This run uses the ASAP7 PDK with modified .lib files. The gates' delay, capacitance and power values were changed, so the results differ from those of the original ASAP7. The other PDK files (.lef, .gds, wire RC) are unchanged.

===== src/rtl/demorgan_sweep_ctrl.sv =====
// Sweep sequencer and self-checker for the shared demorgan gate datapath.
// Optional first-failure snapshot enabled by defining DEMORGAN_SWEEP_SNAP_EN.
module demorgan_sweep_ctrl #(
    parameter int unsigned SETTLE = 1
) (
    input  logic       clk,
    input  logic       rst_n,
    input  logic       start,
    input  logic       abort,
    input  logic       n_a,
    input  logic       n_b,
    input  logic       n_a_and_n_b,
    input  logic       n_a_or_n_b,
    input  logic       n_aorb,
    input  logic       n_aandb,
    output logic       a_out,
    output logic       b_out,
    output logic       busy,
    output logic       done,
    output logic [3:0] pass_mask,
    output logic [2:0] err_cnt,
    output logic       all_pass,
    output logic [8:0] err_snap
);

    typedef enum logic [1:0] {IDLE, DRIVE, SAMPLE, DONE} state_t;

    localparam logic [3:0] SETTLE_L = 4'(SETTLE);

    state_t     state;
    logic [1:0] idx;
    logic [1:0] idx_nxt;
    logic [3:0] cnt;
    logic [5:0] obs;
    logic [5:0] ref_vec;
    logic       vec_ok;

    // Reference is derived from idx, not a_out, so a stuck driver shows up as a failure.
    always_comb begin
        obs     = {n_a, n_b, n_a_and_n_b, n_a_or_n_b, n_aorb, n_aandb};
        ref_vec = {~idx[1], ~idx[0], ~(idx[1] | idx[0]), ~(idx[1] & idx[0]),
                   ~(idx[1] | idx[0]), ~(idx[1] & idx[0])};
        vec_ok  = (obs == ref_vec);
        idx_nxt = idx + 2'd1;
    end

    always_ff @(posedge clk or negedge rst_n) begin
        if (!rst_n) begin
            state     <= IDLE;
            idx       <= 2'd0;
            cnt       <= 4'd0;
            a_out     <= 1'b0;
            b_out     <= 1'b0;
            busy      <= 1'b0;
            done      <= 1'b0;
            pass_mask <= 4'd0;
            err_cnt   <= 3'd0;
            all_pass  <= 1'b0;
        end else begin
            done <= 1'b0;
            case (state)
                IDLE: begin
                    if (start) begin
                        state     <= DRIVE;
                        busy      <= 1'b1;
                        idx       <= 2'd0;
                        cnt       <= SETTLE_L;
                        a_out     <= 1'b0;
                        b_out     <= 1'b0;
                        pass_mask <= 4'd0;
                        err_cnt   <= 3'd0;
                        all_pass  <= 1'b0;
                    end
                end
                DRIVE: begin
                    if (abort) begin
                        state <= IDLE;
                        busy  <= 1'b0;
                    end else if (cnt <= 4'd1) begin
                        state <= SAMPLE;
                    end else begin
                        cnt <= cnt - 4'd1;
                    end
                end
                SAMPLE: begin
                    if (abort) begin
                        state <= IDLE;
                        busy  <= 1'b0;
                    end else begin
                        if (vec_ok) pass_mask[idx] <= 1'b1;
                        else        err_cnt        <= err_cnt + 3'd1;
                        if (idx == 2'd3) begin
                            state    <= DONE;
                            done     <= 1'b1;
                            all_pass <= vec_ok && (pass_mask[2:0] == 3'b111);
                        end else begin
                            idx   <= idx_nxt;
                            cnt   <= SETTLE_L;
                            a_out <= idx_nxt[1];
                            b_out <= idx_nxt[0];
                            state <= DRIVE;
                        end
                    end
                end
                DONE: begin
                    state <= IDLE;
                    busy  <= 1'b0;
                end
                default: state <= IDLE;
            endcase
        end
    end

`ifdef DEMORGAN_SWEEP_SNAP_EN
    // Bit 0 doubles as the "already captured" flag so only the first failure sticks.
    always_ff @(posedge clk or negedge rst_n) begin
        if (!rst_n) begin
            err_snap <= 9'h000;
        end else if (state == IDLE && start) begin
            err_snap <= 9'h000;
        end else if (state == SAMPLE && !abort && !vec_ok && !err_snap[0]) begin
            err_snap <= {idx, obs, 1'b1};
        end
    end
`else
    assign err_snap = 9'h000;
`endif

endmodule


===== config.mk =====
export PLATFORM = asap7
export DESIGN_NAME = demorgan_sweep_ctrl
export DESIGN_NICKNAME = d
export VERILOG_FILES = /design/src/rtl/demorgan_sweep_ctrl.sv
export SDC_FILE = /design/constraint.sdc
export NUM_CORES = 1
export LEC_CHECK = 0
export BC_NLDM_LIB_FILES = /design/modified/asap7sc7p5t_AO_RVT_FF_nldm_211120.lib /design/modified/asap7sc7p5t_INVBUF_RVT_FF_nldm_220122.lib /design/modified/asap7sc7p5t_OA_RVT_FF_nldm_211120.lib /design/modified/asap7sc7p5t_SIMPLE_RVT_FF_nldm_211120.lib /design/modified/asap7sc7p5t_SEQ_RVT_FF_nldm_220123.lib
export BUFFER_PORTS_ARGS = -buffer_cell BUFx2_ASAP7_75t_R
export CAP_MARGIN = 20
export CORE_AREA = 1 1 7 7.2
export CORNER = BC
export DETAILED_ROUTE_END_ITERATION = 16
export DIE_AREA = 0 0 8 8.2
export GPL_TIMING_DRIVEN = 0
export MAX_ROUTING_LAYER = M5
export PLACE_DENSITY = 0.82
export SLEW_MARGIN = 20
export SYNTH_ARGS = -nofsm -noshare
export SYNTH_HDL_FRONTEND = slang
export SYNTH_SLANG_ARGS = --single-unit

===== constraint.sdc =====
# times in ps, capacitances in fF
create_clock -name clk -period 230 [get_ports clk]
set_clock_uncertainty 20 [all_clocks]
set_input_delay 46 -clock clk [delete_from_list [all_inputs] [get_ports clk]]
set_output_delay 46 -clock clk [all_outputs]
set_load 2 [all_outputs]

===== asap7_excerpts/config.mk =====
# Some lines of asap7/config.mk
# A value set with ?= is a default, which the design's own settings replace.
export DONT_USE_CELLS          = *x1p*_ASAP7* *xp*_ASAP7*
export DONT_USE_CELLS          += SDF* ICG*
export IO_PLACER_H             ?= M4
export IO_PLACER_V             ?= M5
export PLACE_DENSITY ?= 0.60
export MIN_ROUTING_LAYER       ?= M2
export MIN_CLK_ROUTING_LAYER   ?= M4
export MAX_ROUTING_LAYER       ?= M7

===== asap7_excerpts/tech.lef =====
# Some lines of asap7/lef/asap7_tech_1x_201209.lef
LAYER M2
  TYPE ROUTING ;
  DIRECTION HORIZONTAL ;
  WIDTH 0.018 ;
  PITCH 0.045 0.036 ;
END M2
LAYER M3
  TYPE ROUTING ;
  DIRECTION VERTICAL ;
  PITCH 0.036 ;
  WIDTH 0.018 ;
END M3
LAYER M4
  TYPE ROUTING ;
  DIRECTION HORIZONTAL ;
  PITCH 0.048 ;
  WIDTH 0.024 ;
END M4
LAYER M5
  TYPE ROUTING ;
  DIRECTION VERTICAL ;
  PITCH 0.048 ;
  WIDTH 0.024 ;
END M5
LAYER M6
  TYPE ROUTING ;
  DIRECTION HORIZONTAL ;
  PITCH 0.064 ;
  WIDTH 0.032 ;
END M6
LAYER M7
  TYPE ROUTING ;
  DIRECTION VERTICAL ;
  PITCH 0.064 ;
  WIDTH 0.032 ;
  TYPE ROUTING ;
  DIRECTION VERTICAL ;
END M7
# Some lines of asap7/lef/asap7sc7p5t_28_R_1x_220121a.lef
SITE asap7sc7p5t
  CLASS CORE ;
  SIZE 0.054 BY 0.270 ;
END asap7sc7p5t

===== asap7_excerpts/setRC.tcl =====
# Some lines of asap7/setRC.tcl
# kohm/um and fF/um, for estimates until the routed wires are extracted.
set_layer_rc -layer M2 -resistance 4.62311E-02 -capacitance 1.84542E-01
set_layer_rc -layer M3 -resistance 3.63251E-02 -capacitance 1.53955E-01
set_layer_rc -layer M4 -resistance 2.03083E-02 -capacitance 1.89434E-01
set_layer_rc -layer M5 -resistance 1.93005E-02 -capacitance 1.71593E-01
set_layer_rc -layer M6 -resistance 1.18619E-02 -capacitance 1.76146E-01
set_layer_rc -layer M7 -resistance 1.25311E-02 -capacitance 1.47030E-01
set_wire_rc -signal -resistance 3.23151E-02 -capacitance 1.73323E-01
set_wire_rc -clock -resistance 5.13971E-02 -capacitance 1.44549E-01

===== asap7_excerpts/modified/cells.lib =====
/* modified .lib: these are not the original PDK's values */
/* An excerpt, not the whole library; the values are the modified ones that the flow read. Cells:
   for some kinds of gate, the type with the most total area after synthesis of the first run. It
   also covers part of the worst setup path after layout of the first run. Delay tables are given
   for some arcs of that path, cut to the rows and columns near its slews and loads. Where several
   tables fit an arc's edges, the slowest sets its delay; tables that set no delay on this path are
   left out. Further tables are examples, with their first few index points only. Units and nominal
   conditions, the same in each file, are given once. Everything else is left out. */
/* /design/modified/asap7sc7p5t_AO_RVT_FF_nldm_211120.lib (modified) */
library (asap7sc7p5t_AO_RVT_FF_nldm_211120) {
  delay_model : table_lookup;
  capacitive_load_unit (1,ff);
  leakage_power_unit : "1pW";
  time_unit : "1ps";
  voltage_unit : "1V";
  input_threshold_pct_fall : 50;
  input_threshold_pct_rise : 50;
  nom_voltage : 0.77;
  output_threshold_pct_fall : 50;
  output_threshold_pct_rise : 50;
  slew_lower_threshold_pct_fall : 10;
  slew_lower_threshold_pct_rise : 10;
  slew_upper_threshold_pct_fall : 90;
  slew_upper_threshold_pct_rise : 90;
  lu_table_template (delay_template_7x7_x1) {
    variable_1 : input_net_transition;
    variable_2 : total_output_net_capacitance;
  }
  cell (AO21x1_ASAP7_75t_R) {
    area : 0.08748;
    leakage_power () {
      value : 187.815;
    }
    pin (Y) {
      direction : output;
      function : "(A1 * A2) + (B)";
    }
    pin (A1) {
      direction : input;
      capacitance : 0.576607;
    }
    pin (A2) {
      direction : input;
      capacitance : 0.589781;
    }
    pin (B) {
      direction : input;
      capacitance : 0.590051;
    }
  }
  cell (AO31x2_ASAP7_75t_R) {
    area : 0.23328;
    pin (Y) {
      direction : output;
      function : "(A1 * A2 * A3) + (B)";
      timing () {
        related_pin : "A3";
        timing_sense : positive_unate;
        timing_type : combinational;
        cell_fall (delay_template_7x7_x1) {
          index_1 ("10, 20");
          index_2 ("1.44, 2.88");
          values ( \
            "25.5533, 29.078", \
            "29.0353, 32.5763" \
          );
        }
      }
    }
    pin (A1) {
      direction : input;
      capacitance : 1.15005;
    }
    pin (A2) {
      direction : input;
      capacitance : 1.07663;
    }
    pin (A3) {
      direction : input;
      capacitance : 1.06727;
    }
    pin (B) {
      direction : input;
      capacitance : 0.926253;
    }
  }
}
/* /design/modified/asap7sc7p5t_INVBUF_RVT_FF_nldm_220122.lib (modified) */
library (asap7sc7p5t_INVBUF_RVT_FF_nldm_211120) {
  lu_table_template (delay_template_7x7_x1) {
    variable_1 : input_net_transition;
    variable_2 : total_output_net_capacitance;
  }
  power_lut_template (power_template_7x7_x1) {
    variable_1 : input_transition_time;
    variable_2 : total_output_net_capacitance;
  }
  cell (BUFx2_ASAP7_75t_R) {
    area : 0.0729;
    leakage_power () {
      value : 193.092;
    }
    pin (Y) {
      direction : output;
      function : "A";
      internal_power () {
        related_pin : "A";
        rise_power (power_template_7x7_x1) {
          index_1 ("5, 10, 20");
          index_2 ("1.44, 2.88, 5.76");
          values ( \
            "0.171233, 0.179048, 0.187342", \
            "0.166108, 0.172912, 0.180808", \
            "0.161756, 0.16651, 0.170739" \
          );
        }
      }
    }
    pin (A) {
      direction : input;
      capacitance : 0.432782;
    }
  }
  cell (BUFx6f_ASAP7_75t_R) {
    area : 0.1458;
    pin (Y) {
      direction : output;
      function : "A";
      timing () {
        related_pin : "A";
        timing_sense : positive_unate;
        timing_type : combinational;
        cell_fall (delay_template_7x7_x1) {
          index_1 ("10, 20, 40");
          index_2 ("2.88, 5.76, 11.52, 23.04");
          values ( \
            "15.6372, 17.5314, 20.7616, 26.4386", \
            "19.2355, 21.1591, 24.3301, 30.0039", \
            "24.4, 26.4303, 29.7484, 35.5446" \
          );
        }
      }
    }
    pin (A) {
      direction : input;
      capacitance : 0.99987;
    }
  }
  cell (INVx1_ASAP7_75t_R) {
    area : 0.04374;
    leakage_power () {
      value : 45.0104;
    }
    pin (Y) {
      direction : output;
      function : "!A";
      timing () {
        related_pin : "A";
        timing_sense : negative_unate;
        timing_type : combinational;
        cell_rise (delay_template_7x7_x1) {
          index_1 ("5, 10");
          index_2 ("0.72, 1.44");
          values ( \
            "8.7517, 12.0794", \
            "11.2422, 14.9131" \
          );
        }
      }
    }
    pin (A) {
      direction : input;
      capacitance : 0.560647;
    }
  }
}
/* /design/modified/asap7sc7p5t_OA_RVT_FF_nldm_211120.lib (modified) */
library (asap7sc7p5t_OA_RVT_FF_nldm_211120) {
  lu_table_template (delay_template_7x7_x1) {
    variable_1 : input_net_transition;
    variable_2 : total_output_net_capacitance;
  }
  cell (OAI21x1_ASAP7_75t_R) {
    area : 0.11664;
    leakage_power () {
      value : 166.666;
    }
    pin (Y) {
      direction : output;
      function : "(!A1 * !A2) + (!B)";
      timing () {
        related_pin : "A1";
        timing_sense : negative_unate;
        timing_type : combinational;
        cell_rise (delay_template_7x7_x1) {
          index_1 ("5, 10");
          index_2 ("0.72, 1.44, 2.88");
          values ( \
            "8.15779, 10.2078, 14.1743", \
            "9.76859, 11.7865, 15.7651" \
          );
        }
      }
    }
    pin (A1) {
      direction : input;
      capacitance : 1.2516;
    }
    pin (A2) {
      direction : input;
      capacitance : 1.08971;
    }
    pin (B) {
      direction : input;
      capacitance : 1.39268;
    }
  }
}
/* /design/modified/asap7sc7p5t_SIMPLE_RVT_FF_nldm_211120.lib (modified) */
library (asap7sc7p5t_SIMPLE_RVT_FF_nldm_250407) {
  lu_table_template (delay_template_7x7) {
    variable_1 : input_net_transition;
    variable_2 : total_output_net_capacitance;
  }
  power_lut_template (power_template_7x7) {
    variable_1 : input_transition_time;
    variable_2 : total_output_net_capacitance;
  }
  cell (AND3x1_ASAP7_75t_R) {
    area : 0.08748;
    cell_leakage_power : 108.975;
    leakage_power () {
      value : 108.975;
    }
    pin (Y) {
      direction : output;
      function : "(A * B * C)";
      timing () {
        related_pin : "A";
        timing_sense : positive_unate;
        timing_type : combinational;
        cell_rise (delay_template_7x7) {
          index_1 ("5, 10, 20");
          index_2 ("0.72, 1.44, 2.88");
          values ( \
            "22.4482, 26.0966, 32.3264", \
            "24.2378, 27.8659, 34.0861", \
            "27.7852, 31.4324, 37.6722" \
          );
        }
      }
    }
    pin (A) {
      direction : input;
      capacitance : 0.692521;
    }
    pin (B) {
      direction : input;
      capacitance : 0.649194;
    }
    pin (C) {
      direction : input;
      capacitance : 0.684142;
    }
  }
  cell (MAJx2_ASAP7_75t_R) {
    area : 0.13122;
    cell_leakage_power : 266.09;
    leakage_power () {
      value : 266.09;
    }
    pin (Y) {
      direction : output;
      function : "(A * B) + (A * C) + (B * C)";
      timing () {
        related_pin : "A";
        timing_sense : positive_unate;
        timing_type : combinational;
        cell_rise (delay_template_7x7) {
          index_1 ("5, 10, 20");
          index_2 ("1.44, 2.88");
          values ( \
            "23.4441, 27.0712", \
            "25.4817, 29.1032", \
            "29.5123, 33.123" \
          );
        }
      }
    }
    pin (A) {
      direction : input;
      capacitance : 0.686493;
    }
    pin (B) {
      direction : input;
      capacitance : 1.30073;
    }
    pin (C) {
      direction : input;
      capacitance : 1.12014;
    }
  }
  cell (NAND2x1_ASAP7_75t_R) {
    area : 0.08748;
    cell_leakage_power : 169.413;
    leakage_power () {
      value : 169.413;
    }
    pin (Y) {
      direction : output;
      function : "(!A) + (!B)";
      timing () {
        related_pin : "A";
        timing_sense : negative_unate;
        timing_type : combinational;
        cell_rise (delay_template_7x7) {
          index_1 ("5, 10");
          index_2 ("0.72, 1.44, 2.88");
          values ( \
            "8.06514, 10.1475, 14.1953", \
            "9.76974, 11.8645, 15.9399" \
          );
        }
      }
      internal_power () {
        related_pin : "B";
        rise_power (power_template_7x7) {
          index_1 ("5, 10");
          index_2 ("0.72, 1.44, 2.88");
          values ( \
            "0.253812, 0.277499, 0.299171", \
            "0.231492, 0.252042, 0.275945" \
          );
        }
      }
    }
    pin (A) {
      direction : input;
      capacitance : 0.798445;
    }
    pin (B) {
      direction : input;
      capacitance : 0.799607;
    }
  }
  cell (NOR2x1_ASAP7_75t_R) {
    area : 0.08748;
    cell_leakage_power : 104.131;
    leakage_power () {
      value : 104.131;
    }
    pin (Y) {
      direction : output;
      function : "(!A * !B)";
      timing () {
        related_pin : "A";
        timing_sense : negative_unate;
        timing_type : combinational;
        cell_rise (delay_template_7x7) {
          index_1 ("5, 10, 20");
          index_2 ("0.72, 1.44, 2.88");
          values ( \
            "10.0221, 12.8124, 18.2699", \
            "11.8222, 14.7016, 20.1864", \
            "14.1415, 17.5745, 23.6689" \
          );
        }
      }
    }
    pin (A) {
      direction : input;
      capacitance : 0.838869;
    }
    pin (B) {
      direction : input;
      capacitance : 0.850226;
    }
  }
  cell (OR3x4_ASAP7_75t_R) {
    area : 0.13122;
    pin (Y) {
      direction : output;
      function : "(A) + (B) + (C)";
      timing () {
        related_pin : "C";
        timing_sense : positive_unate;
        timing_type : combinational;
        cell_fall (delay_template_7x7) {
          index_1 ("5, 10, 20");
          index_2 ("2.88, 5.76");
          values ( \
            "39.9774, 43.9415", \
            "41.0744, 45.0359", \
            "43.0425, 47.0039" \
          );
        }
      }
    }
    pin (A) {
      direction : input;
      capacitance : 0.549735;
    }
    pin (B) {
      direction : input;
      capacitance : 0.51518;
    }
    pin (C) {
      direction : input;
      capacitance : 0.53951;
    }
  }
  cell (OR4x1_ASAP7_75t_R) {
    area : 0.10206;
    pin (Y) {
      direction : output;
      function : "(A) + (B) + (C) + (D)";
      timing () {
        related_pin : "B";
        timing_sense : positive_unate;
        timing_type : combinational;
        cell_fall (delay_template_7x7) {
          index_1 ("10, 20");
          index_2 ("0.72, 1.44");
          values ( \
            "28.8824, 32.2467", \
            "31.3867, 34.7426" \
          );
        }
      }
    }
    pin (A) {
      direction : input;
      capacitance : 0.551821;
    }
    pin (B) {
      direction : input;
      capacitance : 0.515462;
    }
    pin (C) {
      direction : input;
      capacitance : 0.514361;
    }
    pin (D) {
      direction : input;
      capacitance : 0.529572;
    }
  }
  cell (OR5x1_ASAP7_75t_R) {
    area : 0.11664;
    cell_leakage_power : 104.063;
    leakage_power () {
      value : 104.063;
    }
    pin (Y) {
      direction : output;
      function : "(A) + (B) + (C) + (D) + (E)";
    }
    pin (A) {
      direction : input;
      capacitance : 0.476566;
    }
    pin (B) {
      direction : input;
      capacitance : 0.438882;
    }
    pin (C) {
      direction : input;
      capacitance : 0.437198;
    }
    pin (D) {
      direction : input;
      capacitance : 0.437539;
    }
    pin (E) {
      direction : input;
      capacitance : 0.471785;
    }
  }
  cell (TIEHIx1_ASAP7_75t_R) {
    area : 0.04374;
    cell_leakage_power : 1.43564;
    leakage_power () {
      value : 1.43564;
    }
    pin (H) {
      direction : output;
      function : "1";
    }
  }
  cell (XOR2x2_ASAP7_75t_R) {
    area : 0.16038;
    cell_leakage_power : 373.796;
    leakage_power () {
      value : 373.796;
    }
    pin (Y) {
      direction : output;
      function : "(A * !B) + (!A * B)";
      timing () {
        related_pin : "B";
        timing_sense : positive_unate;
        timing_type : combinational;
        when : "!A";
        cell_fall (delay_template_7x7) {
          index_1 ("5, 10");
          index_2 ("1.44, 2.88");
          values ( \
            "28.3403, 32.2316", \
            "30.1453, 34.0345" \
          );
        }
      }
    }
    pin (A) {
      direction : input;
      capacitance : 0.816577;
    }
    pin (B) {
      direction : input;
      capacitance : 0.887027;
    }
  }
}
/* /design/modified/asap7sc7p5t_SEQ_RVT_FF_nldm_220123.lib (modified) */
library (asap7sc7p5t_SEQ_RVT_FF_nldm_220123) {
  lu_table_template (delay_template_7x7) {
    variable_1 : input_net_transition;
    variable_2 : total_output_net_capacitance;
  }
  power_lut_template (passive_power_template_7x1) {
    variable_1 : input_transition_time;
  }
  cell (DFFASRHQNx1_ASAP7_75t_R) {
    area : 0.37908;
    leakage_power () {
      value : 331.768;
    }
    pin (QN) {
      direction : output;
      function : "IQN";
      timing () {
        related_pin : "CLK";
        timing_sense : non_unate;
        timing_type : rising_edge;
        cell_fall (delay_template_7x7) {
          index_1 ("20, 40");
          index_2 ("0.72, 1.44");
          values ( \
            "39.6311, 43.4307", \
            "43.6567, 47.4531" \
          );
        }
      }
    }
    pin (CLK) {
      direction : input;
      capacitance : 0.377364;
      internal_power () {
        when : "(!D * !RESETN * !SETN * !QN)";
        rise_power (passive_power_template_7x1) {
          index_1 ("5, 10");
          values ( \
            "0.197355, 0.194499" \
          );
        }
      }
    }
    pin (D) {
      direction : input;
      capacitance : 0.467572;
    }
    pin (RESETN) {
      direction : input;
      capacitance : 0.602182;
    }
    pin (SETN) {
      direction : input;
      capacitance : 0.873345;
    }
    ff (IQN,IQNN) {
      clear : "!SETN";
      clocked_on : "CLK";
      next_state : "!D";
      preset : "!RESETN";
    }
  }
}

(results with the modified .lib)
* Use of the excerpt's cells after synthesis of the first run
Instances and area:
- DFFASRHQNx1 | count 18, area 6.823 sq um
- NAND2x1 | count 10, area 0.875 sq um
- BUFx2 | count 11, area 0.802 sq um
- AO21x1 | count 8, area 0.700 sq um
- INVx1 | count 16, area 0.700 sq um
- OAI21x1 | count 6, area 0.700 sq um
- AND3x1 | count 7, area 0.612 sq um
- BUFx6f | count 3, area 0.437 sq um
- OR5x1 | count 3, area 0.350 sq um
- NOR2x1 | count 3, area 0.262 sq um
- OR3x4 | count 2, area 0.262 sq um
- AO31x2 | count 1, area 0.233 sq um
- XOR2x2 | count 1, area 0.160 sq um
- MAJx2 | count 1, area 0.131 sq um
- OR4x1 | count 1, area 0.102 sq um
- TIEHIx1 | count 1, area 0.044 sq um
- types not in the excerpt (17) | count 35, area 3.776 sq um
- all cells | count 127, area 16.971 sq um

* Cell delays on the worst setup path of the routed design of the first run
Extracted parasitics: loads include the wires, and delays are computed at the effective capacitance, not at the whole load.
Start of the path: kind reg2reg, launch clock arrival 35.8 ps
Arcs:
- DFFASRHQNx1 | arc CLK to QN, edges rise to fall, wire delay to the input 0.0 ps, input transition 21.8 ps, load 1.06 fF, cell delay 41.8 ps
- BUFx6f | arc A to Y, edges fall to fall, wire delay to the input 0.1 ps, input transition 16.0 ps, load 4.77 fF, cell delay 18.9 ps
- XOR2x2 | arc B to Y, edges fall to fall, wire delay to the input 0.6 ps, input transition 9.5 ps, load 0.78 fF, cell delay 28.2 ps
- OR4x1 | arc B to Y, edges fall to fall, wire delay to the input 0.1 ps, input transition 10.2 ps, load 1.16 fF, cell delay 31.0 ps
- AO31x2 | arc A3 to Y, edges fall to fall, wire delay to the input 0.1 ps, input transition 14.3 ps, load 1.90 fF, cell delay 28.1 ps
- BUFx6f | arc A to Y, edges fall to fall, wire delay to the input 0.2 ps, input transition 13.1 ps, load 6.17 fF, cell delay 18.7 ps
- OR3x4 | arc C to Y, edges fall to fall, wire delay to the input 0.6 ps, input transition 10.7 ps, load 1.14 fF, cell delay 38.8 ps
- AOI21x1 | arc A2 to Y, edges fall to rise, wire delay to the input 0.1 ps, input transition 13.6 ps, load 0.57 fF, cell delay 14.2 ps
End of the path: arrival 257.2 ps, data required time 233.8 ps, path slack -23.3 ps

(results with the modified .lib)
==> metrics.md, run 1 <==
| Metric | Value |
|---|---|
| Status | complete, but fails checks |
| Violated checks | setup timing |
| Type of the worst setup path | flop to flop |
| Clock Tree Root | BUFx2_ASAP7_75t_R |
| Core ar. | 35.28 um2 |
| Hold violation total from the final report | 0 |
| Flop pwr share | 21.2% |
| Worst Hold Margin | 9.645 ps |
| Distinct cell type count of the synthesized netlist | 33 |
| Remaining Overflow, GRT | 0 |
| Number of ports placed on the die boundary | 31 |
| Post-detailed-route via-to-cell ratio | 5.566 |
| Max stage delay on crit path | 42 ps |
| Post-detailed-route DRC marker count | 0 |
| Synth Warn # | 1 |
| Leading cell types in the layout, fill and taps excluded | BUFx2_ASAP7_75t_R (35), DFFASRHQNx1_ASAP7_75t_R (18), TIEHIx1_ASAP7_75t_R (18) |
| Detail Route M4 WL | 19 um |
| Cell area after technology mapping | between 15 and 20 um2 |
| Path category of the worst min-delay check | primary input to async pin |
| Final Net Count | 195 |
| Total Routing Usage GR | 8.459% |
| Sequential fraction of the synthesis area | 40.21% |
| Measured slew at the worst slew-check pin | 63.03 ps |
| Adder-cell area share of the yosys netlist | 0.7732% |
| Wire length of the first global-routing pass | 551 um |
| TritonCTS buffer count | 3 |
| Highest ir drop seen on vdd | 0.005207 V |
| Area growth, synth to finish | 31.10% |
| WL final | ~340 um |
| Compound-Gate Fraction of Synth Area | between 20% and 30% |
| Number of port buffers | 21 |
| Clock H-tree levels | 1 |
| Worst slew margin | 80.30% |
| Worst EP required | 234 ps |
| M3 Routed Length | ~170 um |
| Share of power burned in combinational logic | 65.4% |
| Final weighted congestion in routability-driven placement | 0.5070 |
| Power density over cell area | a little under 20000 nW/um2 |
| Die Outline Area | around 66 um2 |
| Proportion of netlist area held by the largest area contributor | about 40% |
| Flops & latches, synth | 18 |
| List of cells traversed by the critical path | BUFx6f, XOR2x2, OR4x1, AO31x2, BUFx6f, OR3x4, AOI21x1 |
| Number of antenna-violating nets in the routed design | 0 |
| Proportion of power drawn by the clock network | between 10% and 20% |
| HPWL after detailed placement | 256.2 um |
| Fill cell instance count of the final layout | 197 |
| Insertion delay of the later-clocked pin in the worst-skew pair | 36 ps |
| Share of final-layout standard cells stronger than drive strength 1 | 39.67% |
| Initial Util | about half |
| Leakage dissipation | 24.80 nW |
| Max stage delay cell, worst path | DFFASRHQNx1_ASAP7_75t_R |
| Final setup fails | 8 |
| Power dissipated by switching net loads | 0.0002145 W |
| Cell type with the highest occurrence count on the critical path | BUFx6f_ASAP7_75t_R |
| Most common cell after layout, fill and taps aside | BUFx2_ASAP7_75t_R |
| Wl on M2 | 125 um |
| Fin crit share | 110.1% |
| Critical path startpoint category | flop |
| DR vias | 1269 |
| Routed wire length per instance | ~1.5 um |
| Shortest period the worst path allows | 253.3 ps |
| Max-slew violations | 0 |
| Storage cell area | 6.823 um2 |
| Synthesized area per cell | 0.1336 um2 |
| Cell accounting for the most synthesized area | DFFASRHQNx1_ASAP7_75t_R |
| Combinational family with the most area after synthesis | simple AND/OR/NAND/NOR gates |
| Height of the die | 8.200 um |
| Parity-gate share of the synthesized area counting xor and xnor cells | less than 1% |
| Setup repair after global routing missed its margin | true |
| Maximum clock rate | 3947 MHz |
| Gate count after technology mapping | 127 |
| Clk slew on worst S/H paths | around 23 ps |
| Max clock buf depth | 2 |
| Number of sinks driven by the clock tree | 18 |
| CTS tree | built |
| Arrival time of the worst setup path | 257 ps |
| Drt pass-1 iters | 2 |
| Simple-Gate Fraction of Synth Area | a little under a quarter |
| Number of diodes | 0 |
| Fraction of power spent switching nets | between 40% and 50% |
| Horiz. Die Dim | about 8 um |
| Maximum Capacitance Violations | 0 |
| Final worst slack | -23.34 ps |
| Leading cell types by total area after synthesis | DFFASRHQNx1_ASAP7_75t_R (40%), NAND2x1_ASAP7_75t_R (5.2%), BUFx2_ASAP7_75t_R (4.7%) |
| Area taken by multi-input logic gates | just over 8 um2 |
| Vias in the first global route | 1235 |
| Pin count of the biggest net entering global routing | 19 |
| Initial drt markers | 25 |
| Int Power | between 0.0002 and 0.00025 W |
| Setup slack at placement | -31.10 ps |
| Biggest fanout along the worst timing path | 8 |
| Type of element capturing the critical path | flop |
| Std-Cell Rows | 22 |
worst max-delay path, delay by kind of cell (launching register included):
family / cells / cell delay, ps
XOR/XNOR: 1 / 28
flip-flops: 1 / 42
buffers and inverters: 2 / 38
AO/OA/AOI/OAI: 2 / 42
AND/OR/NAND/NOR: 2 / 70
synthesized netlist by cell type:
cell and n:
DFFASRHQNx1_ASAP7_75t_R 18, INVx1_ASAP7_75t_R 16, BUFx2_ASAP7_75t_R 11, NAND2x1_ASAP7_75t_R 10, AO21x1_ASAP7_75t_R 8, AND3x1_ASAP7_75t_R 7, AOI21x1_ASAP7_75t_R 6, OAI21x1_ASAP7_75t_R 6
OA21x2_ASAP7_75t_R 5, AND2x2_ASAP7_75t_R 3, AO32x1_ASAP7_75t_R 3, BUFx6f_ASAP7_75t_R 3, INVx2_ASAP7_75t_R 3, NOR2x1_ASAP7_75t_R 3, OR5x1_ASAP7_75t_R 3, AND4x2_ASAP7_75t_R 2
OR3x1_ASAP7_75t_R 2, OR3x4_ASAP7_75t_R 2, OR4x2_ASAP7_75t_R 2, AND4x1_ASAP7_75t_R 1, AO21x2_ASAP7_75t_R 1, AO221x1_ASAP7_75t_R 1, AO31x2_ASAP7_75t_R 1, AOI211x1_ASAP7_75t_R 1
MAJx2_ASAP7_75t_R 1, NAND3x1_ASAP7_75t_R 1, OAI22x1_ASAP7_75t_R 1, OR2x2_ASAP7_75t_R 1, OR2x6_ASAP7_75t_R 1, OR4x1_ASAP7_75t_R 1, TIEHIx1_ASAP7_75t_R 1, TIELOx1_ASAP7_75t_R 1
XOR2x2_ASAP7_75t_R 1
timing repair:
| action | in CTS | in global routing |
|---|---|---|
| resized for setup | 5 | 2 |
| endpoints found under the setup margin | 11 | 9 |
| endpoints found under the hold margin | 18 | 0 |
| setup buffers | 5 | 1 |
| pin swaps | 1 | 6 |
| hold buffers | 1 | 0 |
flip-flops by register name, summed over array words and instances, names as in the netlist:
name / count
cnt: 4
idx: 1
state: 2
busy: 1
err_cnt: 3
all_pass: 1
b_out: 1
pass_mask: 4
done: 1
cell type report:
| type | count | area share, % |
|---|---|---|
| multi-input cells | 74 | 36.76 |
| clock buffers | 4 | 1.769 |
| tie cells | 27 | 5.308 |
| flip-flops and latches | 18 | 30.67 |
| plain buffers | 14 | 5.767 |
| well taps | 44 | 5.767 |
| repair buffers | 28 | 9.961 |
| inverters | 19 | 3.997 |
routing by layer:
layer  vias up  track usage, %  part of all wire [%]
M1         510               -                     -
M2         668           13.51                    37
M3          68           14.13                    51
M4          23           1.167                   5.6
M5           0           2.710                   5.6
M6           0               -                     0
M7           -               -                     0
power by group through the flow:
stage               sequential [W]   clock, W  combinational [W]
global route             0.0000929  0.0000621           0.000295
finish                   0.0000911  0.0000579           0.000281
floorplan                0.0000898          0           0.000218
detailed placement       0.0000918          0           0.000256
CTS                      0.0000910  0.0000596           0.000274
global placement         0.0000907          0           0.000252
path summary, 6_finish.rpt:
path / from / endpoint / slack, ps / cells after the start
worst max-delay path: b_out$_DFFE_PN0P_ / pass_mask[3]$_DFFE_PN0P_ / -23 / 7
worst min-delay path: rst_n / pass_mask[3]$_DFFE_PN0P_ / 10 / 2
worst max register to register: b_out$_DFFE_PN0P_ / pass_mask[3]$_DFFE_PN0P_ / -23 / 7
worst min register to register: cnt[3]$_DFFE_PN0P_ / cnt[3]$_DFFE_PN0P_ / 21 / 1
max in group asynchronous: rst_n / err_cnt[0]$_DFFE_PN0P_ / 168 / 2
min in group clk: start / idx[1]$_DFFE_PN0P_ / 20 / 3
kinds of logic (layout without fill, tap and decap cells):
logic type	after synthesis	count (layout)
xor+xnor	1	1
other cells	2	27
compound gates	33	33
buf+inv	33	65
flops	18	18
fa+ha+maj	1	1
simple gates	39	39
per-stage QoR:
| step | cell area (um2) | TNS [ps] | std cells | utilization, % | power [W] |
|---|---|---|---|---|---|
| global placement | 20.89 | -195.0 | 217 | 59.21 | 0.0003431 |
| CTS | 22.10 | -162.1 | 227 | 62.64 | 0.0004242 |
| finish | 22.25 | -161.7 | 228 | 63.06 | 0.0004305 |
| global route | 22.25 | -193.1 | 228 | 63.06 | 0.0004496 |
| floorplan | 18.08 | -89.63 | 152 | - | 0.0003078 |
| detailed placement | 20.89 | -219.4 | 217 | 59.21 | 0.0003475 |
No activity file was read; power rests on OpenSTA's default activity.
==> run 2: changes to the inputs <==
GPL_TIMING_DRIVEN = not set   (was 0)
REMOVE_ABC_BUFFERS = 1   (was not set)
(results with the modified .lib)
==> run 2 against run 1 <==
The run still ends with setup timing unresolved. Global-route usage is 0.62 points higher. Sequential share of layout area shrank 0.55 points. Sequential cell count unchanged. Via count grew 6.6%.
==> metrics.md, run 2 (same netlist as run 1, synthesis figures left out) <==
| Metric | Value |
|---|---|
| Status | complete, but fails checks |
| Violated checks | setup timing |
| Initial Util | 48.10% |
| Post-detailed-route DRC marker count | 0 |
| Maximum Capacitance Violations | 0 |
| Height of the die | a little over 8 um |
| Global-route track usage on M3 | 15.40% |
| Insertion delay of the later-clocked pin in the worst-skew pair | between 30 and 40 ps |
| Std-Cell Rows | 22 |
| List of cells traversed by the critical path | XOR2x2, OR4x1, AO31x2, BUFx6f, OR3x4, AOI21x1 |
| Max stage delay on crit path | 54 ps |
| Leading cell types in the layout, fill and taps excluded | BUFx2_ASAP7_75t_R (24), DFFASRHQNx1_ASAP7_75t_R (18), TIEHIx1_ASAP7_75t_R (18), BUFx3_ASAP7_75t_R (18), INVx1_ASAP7_75t_R (16) |
| Pin count of the biggest net entering global routing | 19 |
| Leakage dissipation | 26.57 nW |
| Worst slew margin | 82.95% |
| Setup TNS after final layout | -163.4 ps |
| Number of diodes | 0 |
| Number of sinks driven by the clock tree | 18 |
| Biggest registers after layout | cnt: 4 flops, pass_mask: 4 flops, err_cnt: 3 flops |
| Horiz. Die Dim | 8 um |
| Arrival time of the worst setup path | 258 ps |
| Number of antenna-violating nets in the routed design | 0 |
| Clock H-tree levels | 1 |
| Core ar. | 35.28 um2 |
| Type of the worst setup path | flop to flop |
| Clk slew on worst S/H paths | 22 ps |
| Power density over cell area | 20460 nW/um2 |
| Initial drt markers | 16 |
| GR M2 Demand/Resource | 14.20% |
| CTS tree | built |
| Number of port buffers | 21 |
| Die Outline Area | 65.60 um2 |
| Peak-usage layer in the global routing report | M3 |
| Path category of the worst min-delay check | primary input to async pin |
| HPWL after detailed placement | 279.6 um |
| Shortest period the worst path allows | 254.3 ps |
| Maximum clock rate | approximately 3900 MHz |
| Setup repair after global routing missed its margin | true |
| TritonCTS buffer count | 3 |
| Highest ir drop seen on vdd | between 0.005 and 0.006 V |
| Final weighted congestion in routability-driven placement | 0.5727 |
| GR Util M4 | about 1.2% |
| Final Net Count | 199 |
| Launch point of the worst reg-to-reg path | b_out$_DFFE_PN0P_ |
| Type of element capturing the critical path | flop |
| DR vias | 1353 |
| Critical path startpoint category | flop |
| Share of final-layout standard cells stronger than drive strength 1 | between 30% and 40% |
| Wire length of the first global-routing pass | 592 um |
| Measured slew at the worst slew-check pin | between 50 and 60 ps |
| Remaining Overflow, GRT | 0 |
| Max-slew violations | 0 |
| Hold violation total from the final report | 0 |
| Total Routing Usage GR | 9.078% |
| Post-detailed-placement cell area | approximately 21 um2 |
| Buffers and inverters on the worst path | 1 |
| Drt pass-1 iters | 4 |
| Area growth, synth to finish | 33.51% |
| CP Launch Point | b_out$_DFFE_PN0P_ |
| Max clock buf depth | 2 |
| Biggest fanout along the worst timing path | 5 |
| WL final | 351 um |
| Non-Filler Cell Area, Final | 22.66 um2 |
| Routed wire length per instance | roughly 1.5 um |
| Post-detailed-route via-to-cell ratio | 5.832 |
| Clock Tree Root | BUFx2_ASAP7_75t_R |
| Final worst slack | -24.33 ps |
| Setup slack at placement | -27.89 ps |
| Final setup fails | 8 |
| Most common cell after layout, fill and taps aside | BUFx2_ASAP7_75t_R |
| Fin crit share | 110.6% |
| Vias in the first global route | 1334 |
| Max stage delay cell, worst path | DFFASRHQNx1_ASAP7_75t_R |
| Number of ports placed on the die boundary | 31 |
| Worst EP required | between 200 and 250 ps |
| Family of cells with the greatest summed delay on the critical path | simple AND/OR/NAND/NOR gates |
run 2: changes by cell type in the layout (fill, tap and decap cells not counted), sizes merged:
cell	change
BUF	+4
run 2: cell type report:
| cell class | instances | area, um2 |
|---|---|---|
| clock buffers | 4 | 0.3937 |
| well taps | 44 | 1.283 |
| multi-input cells | 74 | 8.004 |
| tie cells | 27 | 1.181 |
| flip-flops and latches | 18 | 6.823 |
| inverters | 19 | 0.8748 |
| repair buffers | 46 | 4.097 |
| fillers | 187 | 12.63 |
run 2: through the flow:
stage,cells,hold slack (ps),util [%],power (W)
2_1_floorplan,138,9.604,-,0.0002900
4_1_cts,232,9.226,63.93,0.0004590
6_report,232,9.351,64.21,0.0004636
3_3_place_gp,222,18.80,60.37,0.0003718
5_1_grt,232,8.179,64.21,0.0004831
3_5_place_dp,222,19.15,60.37,0.0003796
run 2: what timing repair did:
| action | CTS | global route |
|---|---|---|
| setup buffers | 5 | 0 |
| hold buffers | 1 | 0 |
| resized for setup | 8 | 3 |
| setup endpoints to repair | 10 | 12 |
| endpoints found under the hold margin | 18 | 0 |
| pin swaps | 10 | 5 |
run 2: metal layers:
layer | up-vias | routed length [um] | share of wire, %
M7 | - | 0 | 0
M6 | 0 | 0 | 0
M5 | 0 | 12 | 3.4
M4 | 17 | 25 | 7.1
M3 | 80 | 188 | 54
M2 | 738 | 125 | 36
M1 | 518 | - | -
run 2: where the power goes:
part	internal, W	switching [W]	total, W	leakage [nW]
sequential	0.0000725	0.0000262	0.0000987	3.27
combinational	0.000140	0.000168	0.000307	22.7
clock	0.0000281	0.0000295	0.0000576	0.628
total	0.000240	0.000223	0.000464	26.6
run 2: path summary, 6_finish.rpt:
check | end | slack [ps] | cells past startpoint
worst max-delay path | pass_mask[0]$_DFFE_PN0P_ | -24 | 6
worst min-delay path | cnt[2]$_DFFE_PN0P_ | 9 | 2
worst max register to register | pass_mask[0]$_DFFE_PN0P_ | -24 | 6
worst min register to register | cnt[3]$_DFFE_PN0P_ | 19 | 1
max in group asynchronous | pass_mask[2]$_DFFE_PN0P_ | 169 | 2
min in group clk | cnt[3]$_DFFE_PN0P_ | 19 | 1
==> run 3: changes to the inputs <==
CORE_AREA = 1 1 7.7 7.9   (was 1 1 7 7.2)
DIE_AREA = 0 0 8.7 8.9   (was 0 0 8 8.2)
PLACE_DENSITY = 0.7   (was 0.82)
(results with the modified .lib)
==> run 3 against run 2 <==
The run still ends with setup timing unresolved. Non-clock buffer count is 5 lower. Cell area is 1.3% lower. Via count is 0.59% higher. Critical endpoint is now err_cnt[2]$_DFFE_PN0P_. Wire length is 2.8% lower. Count of clock-buffer cells in the layout stayed put. Sequential cell count stayed put. Combinational power is 5% lower. Sequential power hardly changed. Highest routed layer unchanged. Hold slack worse by 1.2 ps. Largest cell class unchanged. Clock power is 1% higher. Global-route usage is 1.9 points lower.
==> metrics.md, run 3 (same netlist as run 1, synthesis figures left out) <==
| Metric | Value |
|---|---|
| Fin crit share | 108.6% |
| Post-detailed-route via-to-cell ratio | 5.816 |
| Setup slack at placement | -28.81 ps |
| Wl on M2 | 118 um |
| Setup repair after global routing missed its margin | true |
| Final Net Count | approximately 200 |
| Non-Filler Cell Area, Final | approximately 22 um2 |
| Height of the die | 8.900 um |
| Arrival time of the worst setup path | around 260 ps |
| Leakage dissipation | 24.11 nW |
| M3 Routed Length | 171 um |
| Clock Tree Root | BUFx2_ASAP7_75t_R |
| Length in cells of the worst reg-to-reg path | 5 |
| Number of diodes | 0 |
| Post-detailed-placement cell area | 21.39 um2 |
| Proportion of power drawn by the clock network | 12.9% |
| Setup TNS after final layout | -117.6 ps |
| Post-detailed-route DRC marker count | 0 |
| Detail Route M4 WL | 28 um |
| Worst reg2reg setup slack | -20 ps |
| Wire length of the first global-routing pass | approximately 550 um |
| Area growth, synth to finish | 31.79% |
| Highest ir drop seen on vdd | 0.004481 V |
| Flop pwr share | 22.3% |
| Biggest registers after layout | cnt: 4 flops, pass_mask: 4 flops, err_cnt: 3 flops |
| Number of sinks driven by the clock tree | 18 |
| Max clock buf depth | 2 |
| Pin count of the biggest net entering global routing | 19 |
| Path category of the worst min-delay check | primary input to async pin |
| Overall power consumption | 0.0004527 W |
| DR vias | 1361 |
| Measured slew at the worst slew-check pin | roughly 53 ps |
| Share of final-layout standard cells stronger than drive strength 1 | 38.04% |
| Std-Cell Rows | 25 |
| Maximum clock rate | 4002 MHz |
| Clk slew on worst S/H paths | around 23 ps |
| Worst slew margin | between 80% and 90% |
| Int Power | between 0.0002 and 0.00025 W |
| Max-slew violations | 0 |
| Critical path startpoint category | flop |
| Final setup fails | 8 |
| Maximum Capacitance Violations | 0 |
| Violated checks | setup timing |
| Clock H-tree levels | 1 |
| Vias in the first global route | ~1200 |
| Type of element capturing the critical path | flop |
| Shortest period the worst path allows | between 200 and 250 ps |
| TritonCTS buffer count | 3 |
| Worst EP required | between 200 and 250 ps |
| HPWL after detailed placement | 272.2 um |
| Number of ports placed on the die boundary | 31 |
| Share of power burned in combinational logic | roughly two thirds |
| Launch point of the worst reg-to-reg path | b_out$_DFFE_PN0P_ |
| Total Routing Usage GR | just over 7% |
| Final weighted congestion in routability-driven placement | 0.4995 |
| Hold violation total from the final report | 0 |
| Final worst slack | -19.86 ps |
| Power dissipated by switching net loads | 0.0002202 W |
| Type of the worst setup path | flop to flop |
| CP Launch Point | b_out$_DFFE_PN0P_ |
| WL final | 341 um |
| CTS tree | built |
| Number of antenna-violating nets in the routed design | 0 |
| Status | complete, but fails checks |
| Power density over cell area | 20240 nW/um2 |
| CP Capture Point | err_cnt[2]$_DFFE_PN0P_ |
| Number of port buffers | 21 |
| Die Outline Area | between 70 and 80 um2 |
| Remaining Overflow, GRT | 0 |
| Initial Util | approximately 38% |
| Drt pass-1 iters | 3 |
| Core ar. | roughly 45 um2 |
| Terminus of the critical flop-to-flop path | err_cnt[2]$_DFFE_PN0P_ |
| Leading cell types in the layout, fill and taps excluded | BUFx2_ASAP7_75t_R (24), DFFASRHQNx1_ASAP7_75t_R (18), TIEHIx1_ASAP7_75t_R (18), BUFx3_ASAP7_75t_R (18), INVx1_ASAP7_75t_R (16) |
| Biggest fanout along the worst timing path | 5 |
| Most common cell after layout, fill and taps aside | BUFx2_ASAP7_75t_R |
| Horiz. Die Dim | a little under 9 um |
| Worst Hold Margin | 8.108 ps |
| Initial drt markers | 12 |
| Insertion delay of the later-clocked pin in the worst-skew pair | 36 ps |
| Routed wire length per instance | approximately 1.5 um |
| Fraction of power spent switching nets | 48.64% |
## run 3: changes by cell type in the layout (fill, tap and decap cells not counted), sizes merged
cell  change
AO31      +1
BUF       -5
## run 3: stage by stage
step,cells,utilization [%]
after floorplan,138,-
after global placement,227,47.71
after detailed placement,227,47.71
after CTS,234,49.46
after global routing,234,49.89
final,234,49.89
## run 3: area by class of cell
cell class	count	area [um2]
tie	27	1.181
multi-input combinational	75	8.238
timing repair buffer	41	3.397
fill	257	22.47
tap	50	1.458
clock buffer	4	0.3937
sequential	18	6.823
inverter	19	0.8748
## run 3: timing repair
item,4_1_cts,5_1_grt
hold buffers,1,0
pin swaps,8,1
setup buffers,1,0
endpoints found under the setup margin,8,11
gates resized for setup,0,6
hold endpoints to repair,18,0
gates cloned,1,0
## run 3: critical path, stage by stage (launching register included)
cell and delay [ps]:
DFFASRHQNx1_ASAP7_75t_R 53, XOR2x2_ASAP7_75t_R 35, OR4x1_ASAP7_75t_R 35, AO31x2_ASAP7_75t_R 35, AO32x1_ASAP7_75t_R 37, AO21x2_ASAP7_75t_R 30
## run 3: how the worst min path moves through the flow
stage / start / to / cells after the start
after detailed placement: cnt[3]$_DFFE_PN0P_ / cnt[3]$_DFFE_PN0P_ / 1
after floorplan: rst_n / all_pass$_DFFE_PN0P_ / 0
after global routing: rst_n / err_cnt[0]$_DFFE_PN0P_ / 2
after CTS: rst_n / pass_mask[2]$_DFFE_PN0P_ / 2
after global placement: cnt[3]$_DFFE_PN0P_ / cnt[3]$_DFFE_PN0P_ / 1
final: rst_n / pass_mask[2]$_DFFE_PN0P_ / 2
## run 3: power groups by stage
stage                Clock, W  Combinational [W]  Sequential (W)
floorplan                   0           0.000178        0.000112
global placement            0           0.000272        0.000103
detailed placement          0           0.000277        0.000103
CTS                 0.0000597           0.000284        0.000101
global route        0.0000631           0.000306        0.000103
finish              0.0000583           0.000293        0.000101
## run 3: metal layers
| metal | vias up | part of all wire [%] | GRT usage, % |
|---|---|---|---|
| M7 | - | 0 | - |
| M6 | 0 | 0 | - |
| M5 | 0 | 6.5 | 2.664 |
| M4 | 23 | 8.2 | 1.744 |
| M3 | 74 | 50 | 11.42 |
| M2 | 751 | 35 | 11.13 |
| M1 | 513 | - | - |
